$ cat src/rtl/demux_stream_pkg.sv
// -----------------------------------------------------------------------------
// demux_stream_pkg
//   Shared constants and helpers for the demux_stream block.
//   - MODE_SEL / MODE_RR : steering mode selectors for the MODE parameter
//   - demux_clog2()      : select-width helper (minimum result of 1 bit)
// -----------------------------------------------------------------------------
package demux_stream_pkg;

    localparam int MODE_SEL = 0;  // target channel comes from in_sel
    localparam int MODE_RR  = 1;  // target channel comes from the round-robin pointer

    // Number of bits needed to encode 0..value-1. A single channel still
    // needs one select bit so the port never collapses to zero width.
    function automatic int demux_clog2(input int value);
        int r;
        r = 0;
        for (int i = 0; i < 31; i++) begin
            if ((1 << i) < value) begin
                r = i + 1;
            end
        end
        return (r < 1) ? 1 : r;
    endfunction

endpackage

$ cat src/rtl/demux_slot.sv
// -----------------------------------------------------------------------------
// demux_slot
//   One-entry output register for a single demux channel.
//   Handshake: the consumer takes the held word on any rising edge where
//   valid_o & ready_i are both 1. A write (wr_en_i) always lands; the parent
//   only writes when the slot is free (empty, or draining this same cycle),
//   so a write in the drain cycle replaces the old word and valid stays high.
//
//   Ports:
//     clk_i      clock, rising edge
//     rst_i      synchronous active-high reset
//     wr_en_i    load wr_data_i into the slot
//     wr_data_i  word to load (W bits)
//     ready_i    consumer accepts the held word
//     valid_o    slot holds a word
//     data_o     held word (keeps last value after drain)
// -----------------------------------------------------------------------------
module demux_slot #(
    parameter int W = 8
) (
    input  logic         clk_i,
    input  logic         rst_i,
    input  logic         wr_en_i,
    input  logic [W-1:0] wr_data_i,
    input  logic         ready_i,
    output logic         valid_o,
    output logic [W-1:0] data_o
);

    logic         valid_q, valid_d;
    logic [W-1:0] data_q, data_d;

    always_comb begin
        valid_d = valid_q;
        data_d  = data_q;
        if (wr_en_i) begin
            valid_d = 1'b1;
            data_d  = wr_data_i;
        end else if (valid_q && ready_i) begin
            valid_d = 1'b0;
        end
    end

    always_ff @(posedge clk_i) begin
        if (rst_i) begin
            valid_q <= 1'b0;
            data_q  <= '0;
        end else begin
            valid_q <= valid_d;
            data_q  <= data_d;
        end
    end

    assign valid_o = valid_q;
    assign data_o  = data_q;

endmodule

$ cat src/rtl/demux_stream.sv
// -----------------------------------------------------------------------------
// demux_stream
//   Registered 1-to-N stream demultiplexer. Each accepted input word is
//   steered to one channel (by in_sel or by a round-robin pointer) and held
//   in that channel's one-entry slot until its consumer takes it.
//
//   Handshake (all ports): a word moves on a rising edge where valid and
//   ready are both 1. in_ready is a function of out_valid/out_ready of the
//   target slot, in_sel and the round-robin pointer only -- never in_valid.
//
//   Ports:
//     clk        clock, rising edge
//     rst        synchronous active-high reset
//     in_data    input word (W bits)
//     in_sel     target channel, used only when MODE = MODE_SEL
//     in_valid   producer has a word
//     in_ready   target slot can take a word this cycle
//     out_data   channel k at bits [k*W +: W]
//     out_valid  per-channel word held
//     out_ready  per-channel consumer accepts
//     err_drop   one-cycle pulse after a word with an out-of-range select
//                was accepted and discarded
// -----------------------------------------------------------------------------
module demux_stream
    import demux_stream_pkg::*;
#(
    parameter int W     = 8,
    parameter int N     = 4,
    parameter int MODE  = MODE_SEL,
    parameter int SEL_W = demux_clog2(N)
) (
    input  logic             clk,
    input  logic             rst,
    input  logic [W-1:0]     in_data,
    input  logic [SEL_W-1:0] in_sel,
    input  logic             in_valid,
    output logic             in_ready,
    output logic [N*W-1:0]   out_data,
    output logic [N-1:0]     out_valid,
    input  logic [N-1:0]     out_ready,
    output logic             err_drop
);

    logic [SEL_W-1:0] rr_ptr_q, rr_ptr_d;
    logic [SEL_W-1:0] tgt;
    logic [N-1:0]     slot_free;
    logic [N-1:0]     wr_en;
    logic             tgt_hit;
    logic             accept;
    logic             err_drop_q, err_drop_d;

    assign tgt = (MODE == MODE_RR) ? rr_ptr_q : in_sel;

    // A slot is free when empty or being drained this cycle. An out-of-range
    // target matches no slot: in_ready stays 1 so the word is swallowed.
    always_comb begin
        slot_free = ~out_valid | out_ready;
        tgt_hit   = 1'b0;
        in_ready  = 1'b1;
        for (int k = 0; k < N; k++) begin
            if (tgt == SEL_W'(k)) begin
                tgt_hit  = 1'b1;
                in_ready = slot_free[k];
            end
        end
    end

    assign accept = in_valid & in_ready;

    always_comb begin
        wr_en = '0;
        for (int k = 0; k < N; k++) begin
            wr_en[k] = accept & (tgt == SEL_W'(k));
        end
    end

    // The pointer only moves on an accept, so a stalled word keeps its target.
    // In MODE_SEL it stays at its reset value of 0.
    always_comb begin
        rr_ptr_d = rr_ptr_q;
        if ((MODE == MODE_RR) && accept) begin
            rr_ptr_d = (rr_ptr_q == SEL_W'(N - 1)) ? '0 : rr_ptr_q + SEL_W'(1);
        end
    end

    assign err_drop_d = accept & ~tgt_hit;

    always_ff @(posedge clk) begin
        if (rst) begin
            rr_ptr_q   <= '0;
            err_drop_q <= 1'b0;
        end else begin
            rr_ptr_q   <= rr_ptr_d;
            err_drop_q <= err_drop_d;
        end
    end

    assign err_drop = err_drop_q;

    for (genvar k = 0; k < N; k++) begin : g_slot
        demux_slot #(
            .W(W)
        ) u_slot (
            .clk_i     (clk),
            .rst_i     (rst),
            .wr_en_i   (wr_en[k]),
            .wr_data_i (in_data),
            .ready_i   (out_ready[k]),
            .valid_o   (out_valid[k]),
            .data_o    (out_data[k*W +: W])
        );
    end

endmodule

$ cat config.mk
export PLATFORM = ihp-sg13g2
export DESIGN_NAME = demux_stream
export DESIGN_NICKNAME = d
export VERILOG_FILES = /design/src/rtl/demux_stream_pkg.sv /design/src/rtl/demux_slot.sv /design/src/rtl/demux_stream.sv
export SDC_FILE = /design/constraint.sdc
export NUM_CORES = 1
export LEC_CHECK = 0
export BUFFER_PORTS_ARGS = -buffer_cell sg13g2_buf_2
export CORE_MARGIN = 30
export CORE_UTILIZATION = 25
export DETAILED_ROUTE_END_ITERATION = 6
export PLACE_DENSITY = 0.45
export SLEW_MARGIN = 20
export SYNTH_ARGS = -nofsm -noshare
export SYNTH_HDL_FRONTEND = slang
export SYNTH_SLANG_ARGS = --single-unit
export TNS_END_PERCENT = 5
$ cat constraint.sdc
create_clock -name clk -period 0.95 [get_ports clk]
set_input_delay 0.1425 -clock clk [delete_from_list [all_inputs] [get_ports clk]]
set_output_delay 0.1425 -clock clk [all_outputs]
set_load 0.02 [all_outputs]
==> results of run 1 <==
[state kept, by name, indices dropped and copies added (netlist names)]
name	count
g_slot.u_slot.valid_o	4
g_slot.u_slot.data_o	32
[layer usage]
metal   routed length, µm  up-vias
Metal5                  0        -
Metal4                  2        0
Metal3               2920        2
Metal2               3670      522
Metal1                  -      669
[synthesized netlist by cell type, drive strengths merged]
master | n | area, µm²
mux2 | 32 | 581
dfrbpq | 36 | 1760
mux4 | 1 | 38.1
a21oi | 4 | 36.3
nand2b | 6 | 65.3
nand3b | 2 | 25.4
nand3 | 2 | 18.1
nor2b | 42 | 385
nand2 | 1 | 7.26
tiehi | 1 | 7.26
buf | 14 | 149
tielo | 1 | 7.26
[worst max-delay path by stage]
stage | start | endpoint | slack [ns] | cells after the start
after floorplan | out_ready[3] | g_slot[3].u_slot.data_o[3]$_SDFFE_PP0P_ | 0.24 | 4
after global placement | in_sel[0] | g_slot[2].u_slot.data_o[4]$_SDFFE_PP0P_ | 0.07 | 5
after detailed placement | in_valid | g_slot[0].u_slot.data_o[2]$_SDFFE_PP0P_ | 0.07 | 5
after CTS | g_slot[3].u_slot.valid_o$_SDFFE_PP0P_ | in_ready | -0.02 | 3
after global routing | g_slot[3].u_slot.valid_o$_SDFFE_PP0P_ | in_ready | -0.08 | 3
final | g_slot[0].u_slot.valid_o$_SDFFE_PP0P_ | in_ready | -0.005 | 3
[cell type report]
type                    instances  area [µm²]  share of cell area (%)
multi-input cells              90        1160                    28.6
clock buffers                   9         131                    3.23
tie cells                      37         269                    6.63
repair buffers                 72         706                    17.4
clock inverters                 4        21.8                   0.538
flip-flops and latches         36        1760                    43.5
[cell families (layout without fill, tap and decap cells)]
group	count (synthesis)	in the layout	synth area share, %
buf+inv	14	85	4.83
other cells	2	37	0.471
compound gates	4	4	1.18
flops	36	36	57.2
simple gates	53	53	16.2
mux	33	33	20.1
[stage by stage]
stage,TNS (ns),instance area (µm²),std cells,util [%]
4_1_cts,-0.0238,4050,248,33.4
2_1_floorplan,0,3340,177,-
3_3_place_gp,0,3860,231,31.9
5_1_grt,-0.0826,4050,248,33.5
3_5_place_dp,0,3860,231,31.9
6_report,-0.00543,4050,248,33.5
[timing repair]
action	4_1_cts	5_1_grt
hold buffers	0	0
setup endpoints to repair	1	9
setup buffers	4	0
resized for setup	0	1
[power by group through the flow]
stage	sequential (mW)	combinational, mW	clock, mW
after CTS	2.12	0.282	0.756
after global placement	2.15	0.281	0
after global routing	2.12	0.305	0.818
after floorplan	2.17	0.149	0
after detailed placement	2.15	0.280	0
final	2.12	0.277	0.725
[worst register-to-register path, stage by stage, from the launching register on]
cell and delay (ns):
dfrbpq_1 0.18, nand2b_1 0.06, buf_1 0.07, buf_1 0.07, nor2b_2 0.11, buf_8 0.11, mux2_1 0.16
==> reports/qor.txt, run 1 <==
Total power - 3.13 mW
Chip Height - 171 µm
Initial antenna violation count - 0
GR Util Metal4 - 0%
FF-to-FF Start - g_slot[3].u_slot.valid_o$_SDFFE_PP0P_
Skew final - 0.00520 ns
Pre-CTS setup slack - 0.0675 ns
Core Area - 12100 µm²
CP max stage delay - 0.20 ns
Tapcells - 0
HP Class - in -> reg
Sequential share of the synthesized area - 57.2%
Die Area - 29300 µm²
Share of layout cells above drive strength 1 - 29.4%
Grt peak-use layer - Metal2
CTS Sinks - 36
R2R depth - 6
Maximum fanout along the worst path - 3
Setup crit end kind - output port
Max-cap viol count - 0
Syn Area/Cell - 21.7 µm²
Crit Path Class - reg -> out
Drt pass-1 iters - 4
Final worst slack - -0.00543 ns
Final Hold Fails - 0
Power Dens Cells - 772 nW/µm²
Initial Util - 25.5%
RSZ-0062 raised after global routing - yes
Slew @ Worst Pin - 0.196 ns
Clk pwr share - 23.2%
Gr usage total - 3.24%
R2R Setup Slk - 0.07 ns
Layout Nets - 263
Internal power - 2.61 mW
Leak pwr - 517 nW
F_max - 1050 MHz
Clock-pin slew on the worst setup and hold paths - 0.04 ns
Clk Latency, worst-skew pair - 0.23 ns
GPL Wtd Cong - 0.488
Critical Path, Cell by Cell - nand2b_1 > mux4_1 > buf_2
Startpoint Class - register
Most common cell after layout, fill and taps aside - buf_2
Pins over their fanout limit - 0
CTS Root Cell - buf_4
Vias in the first global route - 1306
VDD IR max - 0.00383 V
Row count - 29
Final min period - 0.955 ns
Largest net degree at the start of global routing - 9
Synth Cell Area - 3080 µm²
I/O pin total - 55
P_sw - 0.512 mW
Max Root-Sink Buffers - 2
Min-Delay Startpoint - in_valid
DRC Markers - 0
Grt Metal2 use - 8.21%
CP delay by family, top - multiplexers
Final period utilization - 101%
Drt wl/cell - 26.6 µm
Initial DRC count - 35
CTS tree - done
Chip width - 171 µm
Remaining antenna violation count - 0
GR Util Metal3 - 5.10%
Synth warn - 1
Drt total wl - 6600 µm
Hold Crit Endpoint - g_slot[2].u_slot.valid_o$_SDFFE_PP0P_
Area added between synthesis and finish - 31.4%
Fillers - 819
Num CTS Buffers - 9
Worst Path Arrival - 0.81 ns
Switch share - 16.4%
Final Max Slew Viols - 0
Hold depth - 3
Number of diodes - 0
I/O Buffers - 53
Distinct cells, synth - 17
Vias per inst - 4.81
Most frequent cells in the layout - buf_2, nor2b_1, dfrbpq_1, tiehi, mux2_1
Setup Viol. Count Final - 1
CP max-delay cell - mux4_1
H-tree Lvls - 3
Register bit total from synthesis - 36
Worst R2R End - g_slot[3].u_slot.data_o[0]$_SDFFE_PP0P_
Detailed placer's ending HPWL - 5180 µm
Crit path buf inv count - 1
Sequential share of power - 68.0%
Failing checks - setup timing
Synth Instances - 142
Logic gate share of total power - 8.9%
First-pass GRT wire length - 9470 µm
Via count - 1193
Global route overflow - 0
Relative slew slack - 92.2%
Hold slack - 0.132 ns
Critical path data required time - 0.81 ns
Status - complete, but fails checks
(Power assumes the default switching activity.)
==> inputs of run 2 (changes only) <==
- PLACE_DENSITY: 0.45 -> 0.46
- SYNTH_HIERARCHICAL: unset -> 1
==> run 2 against run 1 <==
The flow still finishes with violations (setup timing). Sequential cell count is the same. Cell area grew 0.85%. Sequential power about the same. Cell count is 15% higher. Total power hardly changed. Core utilization is 2.0 points higher. Routed wire length grew 9.1%. Clock skew about the same. Fmax shrank 0.34%. Highest routed layer unchanged.
==> reports/qor.txt, run 2 <==
Area contributors post-synth - dfrbpq_1, nand2b_1, a21oi_1
Global route overflow - 0
Final Core Density - 35.4%
Crit path capture - in_ready
Switch share - 17.2%
Cell with the most instances after synthesis - nand2b_1
Status - complete, but fails checks
RSZ-0062 raised after global routing - yes
Remaining antenna violation count - 0
Fillers - 783
Slew @ Worst Pin - 0.162 ns
Post-Layout Cell Count - 286
Final min period - 0.959 ns
H-tree Lvls - 3
Final Max Slew Viols - 0
Synth warn - 7
CTS Sinks - 36
Most used DFF post-synth - dfrbpq_1
First-pass GRT wire length - 10300 µm
Synth Instances - 167
Vias in the first global route - 1502
Initial antenna violation count - 0
Pins over their fanout limit - 0
Post-synth top area share - 59.1%
Power Dens Cells - 766 nW/µm²
Area added between synthesis and finish - 36.8%
Clk Latency, worst-skew pair - 0.23 ns
Chip Height - 169 µm
Die Area - 28700 µm²
Core Area - 11500 µm²
Pre-CTS setup slack - 0.00896 ns
VDD IR max - 0.00562 V
Tapcells - 0
I/O pin total - 55
Worst R2R End - g_slot[2].u_slot/data_o[4]$_SDFFE_PP0P_
Detailed placer's ending HPWL - 5690 µm
Share of layout cells above drive strength 1 - 30.1%
DRC Markers - 0
Register bit total from synthesis - 36
FF-to-FF Start - g_slot[2].u_slot/valid_o$_SDFFE_PP0P_
Yosys top cell by area - dfrbpq_1
Setup TNS - -0.00866 ns
Sequential share of power - 67.9%
Worst setup path startpoint - g_slot[1].u_slot/valid_o$_SDFFE_PP0P_
R2R depth - 6
Startpoint Class - register
Critical path data required time - 0.81 ns
Hold slack - 0.108 ns
CTS tree - done
Distinct cells, synth - 15
Placed insts - 268
Synth Cell Area - 2990 µm²
Min-Delay Startpoint - rst
I/O Buffers - 53
Final Hold Fails - 0
Drt wl/cell - 25.2 µm
Gr usage total - 3.48%
Initial Util - 25.9%
Maximum fanout along the worst path - 4
R2R Setup Slk - 0.07 ns
Largest net degree at the start of global routing - 9
Setup Viol. Count Final - 1
Row count - 28
Drt total wl - 7200 µm
Final worst slack - -0.00866 ns
Logic gate share of total power - 8.5%
Internal power - 2.59 mW
Syn Area/Cell - 17.9 µm²
Skew final - 0.00545 ns
Initial DRC count - 31
Placed inst area - 3840 µm²
Layout Nets - 301
Max-cap viol count - 0
Chip width - 169 µm
Hold-fix buffers at CTS - 0
Via count - 1342
CTS Root Cell - buf_4
Relative slew slack - 93.6%
Worst Path Arrival - 0.82 ns
Final period utilization - 101%
P_sw - 0.538 mW
Max reg flops - 32
Drt pass-1 iters - 4
Final non-filler cell area - 4080 µm²
Crit Path Class - reg -> out
Num CTS Buffers - 9
Total power - 3.13 mW
Vias per inst - 4.69
F_max - 1040 MHz
Failing checks - setup timing
Sequential share of the synthesized area - 59.1%
Most frequent cells in the layout - buf_2, nand2b_1, tiehi
Leak pwr - 477 nW
Top cells by count, synth - nand2b_1, dfrbpq_1, a21oi_1, nand2_1, inv_1
HP Class - in -> reg
GPL Wtd Cong - 0.539
Setup crit end kind - output port
Number of diodes - 0
Most common cell after layout, fill and taps aside - buf_2
Max Root-Sink Buffers - 2
Clock-pin slew on the worst setup and hold paths - 0.04 ns
Clk pwr share - 23.6%
## run 2: changes by cell type after synthesis, sizes merged, moves of 3 or more
cell    change
nand2b     +34
nand2      +31
a21oi      +32
mux2       -32
nor2b      -40
inv         +6
tiehi       +3
buf         -9
## run 2: logic make-up (layout without fill, tap and decap cells)
| group | Yosys count | after routing | share of synthesized area [%] |
|---|---|---|---|
| compound gates | 36 | 36 | 11.7 |
| other cells | 5 | 37 | 1.22 |
| buf+inv | 11 | 98 | 4.50 |
| simple gates | 78 | 78 | 22.3 |
| flops | 36 | 36 | 59.1 |
| mux | 1 | 1 | 1.28 |
## run 2: metal layers
layer / track usage, % / up-vias / routed length [µm]
Metal5: 0 / - / 0
Metal4: 0 / 0 / 17
Metal3: 6.45 / 6 / 3590
Metal2: 7.52 / 563 / 3590
Metal1: - / 773 / -
## run 2: area by class of cell
type	instances	area, µm²	share of cell area, %
clock inverter	4	21.8	0.533
sequential	36	1770	43.4
clock buffer	9	131	3.20
inverter	6	32.7	0.800
tie	37	269	6.57
multi-input combinational	115	1080	26.3
timing repair buffer	79	784	19.2
## run 2: critical path, stage by stage, from the launching register on
cell and delay, ns:
dfrbpq_2 0.20, nand2b_1 0.08, mux4_1 0.22, buf_8 0.09
## run 2: power groups by stage
stage / Clock, mW / Combinational [mW] / Sequential, mW
finish: 0.738 / 0.266 / 2.12
global route: 0.828 / 0.295 / 2.13
CTS: 0.767 / 0.268 / 2.12
detailed placement: 0 / 0.262 / 2.15
global placement: 0 / 0.261 / 2.15
floorplan: 0 / 0.105 / 2.17
## run 2: what timing repair did
action | in CTS | in global routing
resized for setup | 5 | 6
hold endpoints to repair | 0 | 0
endpoints found under the setup margin | 1 | 19
setup buffers | 6 | 0
pin swaps | 0 | 1
## run 2: worst min-delay path by stage
stage	endpoint	cells past startpoint	slack [ns]
after floorplan	g_slot[0].u_slot/data_o[4]$_SDFFE_PP0P_	1	0.19
after global placement	g_slot[0].u_slot/data_o[0]$_SDFFE_PP0P_	2	0.29
after detailed placement	g_slot[0].u_slot/data_o[6]$_SDFFE_PP0P_	2	0.29
after CTS	g_slot[0].u_slot/data_o[4]$_SDFFE_PP0P_	2	0.10
after global routing	g_slot[0].u_slot/data_o[4]$_SDFFE_PP0P_	2	0.09
final	g_slot[0].u_slot/data_o[4]$_SDFFE_PP0P_	2	0.11
==> inputs of run 3 (changes only) <==
--- a/config.mk
+++ b/config.mk
@@ -16,3 +16,3 @@
 export SYNTH_HIERARCHICAL = 1
 export SYNTH_SLANG_ARGS = --single-unit
-export TNS_END_PERCENT = 5
+export TNS_END_PERCENT = 30
==> constraint.sdc (replaced) <==
create_clock -name clk -period 0.95 [get_ports clk]
set_input_delay 0.0475 -clock clk [delete_from_list [all_inputs] [get_ports clk]]
set_output_delay 0.0475 -clock clk [all_outputs]
set_load 0.02 [all_outputs]
==> run 3 against run 2 <==
The run now ends clean. Clock power shrank 2%. First-iteration DRC count increased by 110%. Count of clock-buffer cells in the layout stayed put. Global-route usage is the same. Core utilization shrank 1.2 points. Cell count down 1.7%. Critical path depth up 3. Register-to-register slack worse by 0.02 ns.
==> reports/qor.txt, run 3 (synthesis gave the netlist of run 2 again) <==
Pins over their fanout limit - 0
Tapcells - 0
Critical path data required time - 1.06 ns
Final min period - 0.902 ns
Largest net degree at the start of global routing - 9
Post-Layout Cell Count - 281
Detailed placer's ending HPWL - 5750 µm
CTS tree - done
FF-to-FF Start - g_slot[1].u_slot/valid_o$_SDFFE_PP0P_
Startpoint Class - register
Seq. cell area - 1760 µm²
Global route overflow - 0
Drt pass-1 iters - 4
Setup repair bufs after CTS - 0
Initial Util - 25.9%
Final Core Density - 34.2%
Vias in the first global route - 1458
GPL Wtd Cong - 0.541
Placed inst area - 3770 µm²
DRC Markers - 0
Chip Height - 169 µm
Power Dens Cells - 784 nW/µm²
HP Class - in -> reg
Placed insts - 267
Max Root-Sink Buffers - 2
Max-cap viol count - 0
Initial DRC count - 64
First-pass GRT wire length - 10100 µm
Setup Viol. Count Final - 0
Final Max Slew Viols - 0
CP delay by family, top - simple AND/OR/NAND/NOR gates
I/O pin total - 55
Via count - 1350
Drt total wl - 7050 µm
Number of diodes - 0
Setup crit end kind - register
CP max stage delay - 0.18 ns
WL Metal4 - 60 µm
Share of layout cells above drive strength 1 - 27.8%
H-tree Lvls - 3
Core Area - 11500 µm²
CTS Root Cell - buf_4
Most frequent cells in the layout - buf_2, nand2b_1, dfrbpq_1, tiehi
Final worst slack - 0.0481 ns
Internal power - 2.57 mW
Vias per inst - 4.80
CTS Sinks - 36
Clk Latency, worst-skew pair - 0.23 ns
Chip width - 169 µm
Crit path buf inv count - 2
Final Hold Fails - 0
Fillers - 802
Clock-pin slew on the worst setup and hold paths - 0.04 ns
Crit Path Class - reg -> reg
WL Metal2 - 3370 µm
Multi-input gate area - 1050 µm²
VDD IR max - 0.00759 V
I/O Buffers - 53
Layout Nets - 296
Worst setup path startpoint - g_slot[1].u_slot/valid_o$_SDFFE_PP0P_
Slew @ Worst Pin - 0.138 ns
Final period utilization - 94.9%
Switch share - 16.7%
CP Depth - 6
Initial antenna violation count - 0
Remaining antenna violation count - 0
Crit path capture - g_slot[1].u_slot/data_o[0]$_SDFFE_PP0P_
Pre-CTS setup slack - 0.0602 ns
Skew final - 0.00450 ns
Sequential share of power - 68.6%
Leak pwr - 482 nW
Uppermost layer routed - Metal4
Worst Path Arrival - 1.01 ns
Die Area - 28700 µm²
CP max-delay cell - dfrbpq_1
Most common cell after layout, fill and taps aside - buf_2
Metal3 Wirelength - 3620 µm
Logic gate share of total power - 8.0%
R2R Setup Slk - 0.05 ns
Final non-filler cell area - 3950 µm²
Relative slew slack - 94.5%
Status - completed
Row count - 28
Worst R2R End - g_slot[1].u_slot/data_o[0]$_SDFFE_PP0P_
F_max - 1110 MHz
Max reg flops - 32
Worst path most repeated cell - buf_2
Critical Path, Cell by Cell - nor2b_1 > nor4_1 > buf_2 > buf_2 > nand2b_1 > a21oi_1
Drt wl/cell - 25.1 µm
RSZ-0062 raised after global routing - yes
Area added between synthesis and finish - 32.1%
Clk pwr share - 23.4%
Gr usage total - 3.48%
R2R depth - 6
Total power - 3.09 mW
P_sw - 0.518 mW
Maximum fanout along the worst path - 8
Num CTS Buffers - 9
## run 3: worst reg2reg max path: cells and delay by family (launching register included)
| kind | cells | stage delay, ns |
|---|---|---|
| flip-flops | 1 | 0.18 |
| AO/OA/AOI/OAI | 1 | 0.06 |
| buffers and inverters | 2 | 0.27 |
| AND/OR/NAND/NOR | 3 | 0.27 |
## run 3: worst min path at each step
stage | start | end | depth (start not counted)
floorplan | rst | g_slot[0].u_slot/data_o[4]$_SDFFE_PP0P_ | 1
global placement | rst | g_slot[0].u_slot/data_o[1]$_SDFFE_PP0P_ | 2
detailed placement | rst | g_slot[0].u_slot/data_o[1]$_SDFFE_PP0P_ | 2
CTS | out_ready[2] | g_slot[2].u_slot/valid_o$_SDFFE_PP0P_ | 3
global route | out_ready[2] | g_slot[2].u_slot/valid_o$_SDFFE_PP0P_ | 3
finish | in_data[3] | g_slot[2].u_slot/data_o[3]$_SDFFE_PP0P_ | 3
## run 3: stage by stage
step,setup TNS (ns),hold slack (ns)
5_1_grt,-0.0173,0.00291
2_1_floorplan,-2.26,0.0974
3_3_place_gp,0,0.243
3_5_place_dp,0,0.245
4_1_cts,0,0.0135
6_report,0,0.0249
## run 3: power by group through the flow
stage	sequential (mW)	combinational [mW]	clock, mW
final	2.12	0.249	0.723
after global routing	2.12	0.277	0.829
after CTS	2.12	0.254	0.759
after detailed placement	2.15	0.251	0
after global placement	2.15	0.251	0
after floorplan	2.17	0.105	0
## run 3: layout make-up
class | count | share of cell area [%]
multi-input cells | 115 | 26.7
repair buffers | 74 | 17.1
flip-flops and latches | 36 | 44.7
clock inverters | 4 | 0.552
inverters | 6 | 0.828
clock buffers | 9 | 3.31
tie cells | 37 | 6.80
## run 3: timing repair
item                       CTS  global route
resized for setup            0             3
hold endpoints to repair     3             0
setup endpoints to repair    0             3
hold buffers                 1             0
## run 3: metal layers
layer,vias to the layer above,track usage [%]
Metal1,766,-
Metal3,8,6.43
Metal2,576,7.55
Metal4,0,0
Metal5,-,0
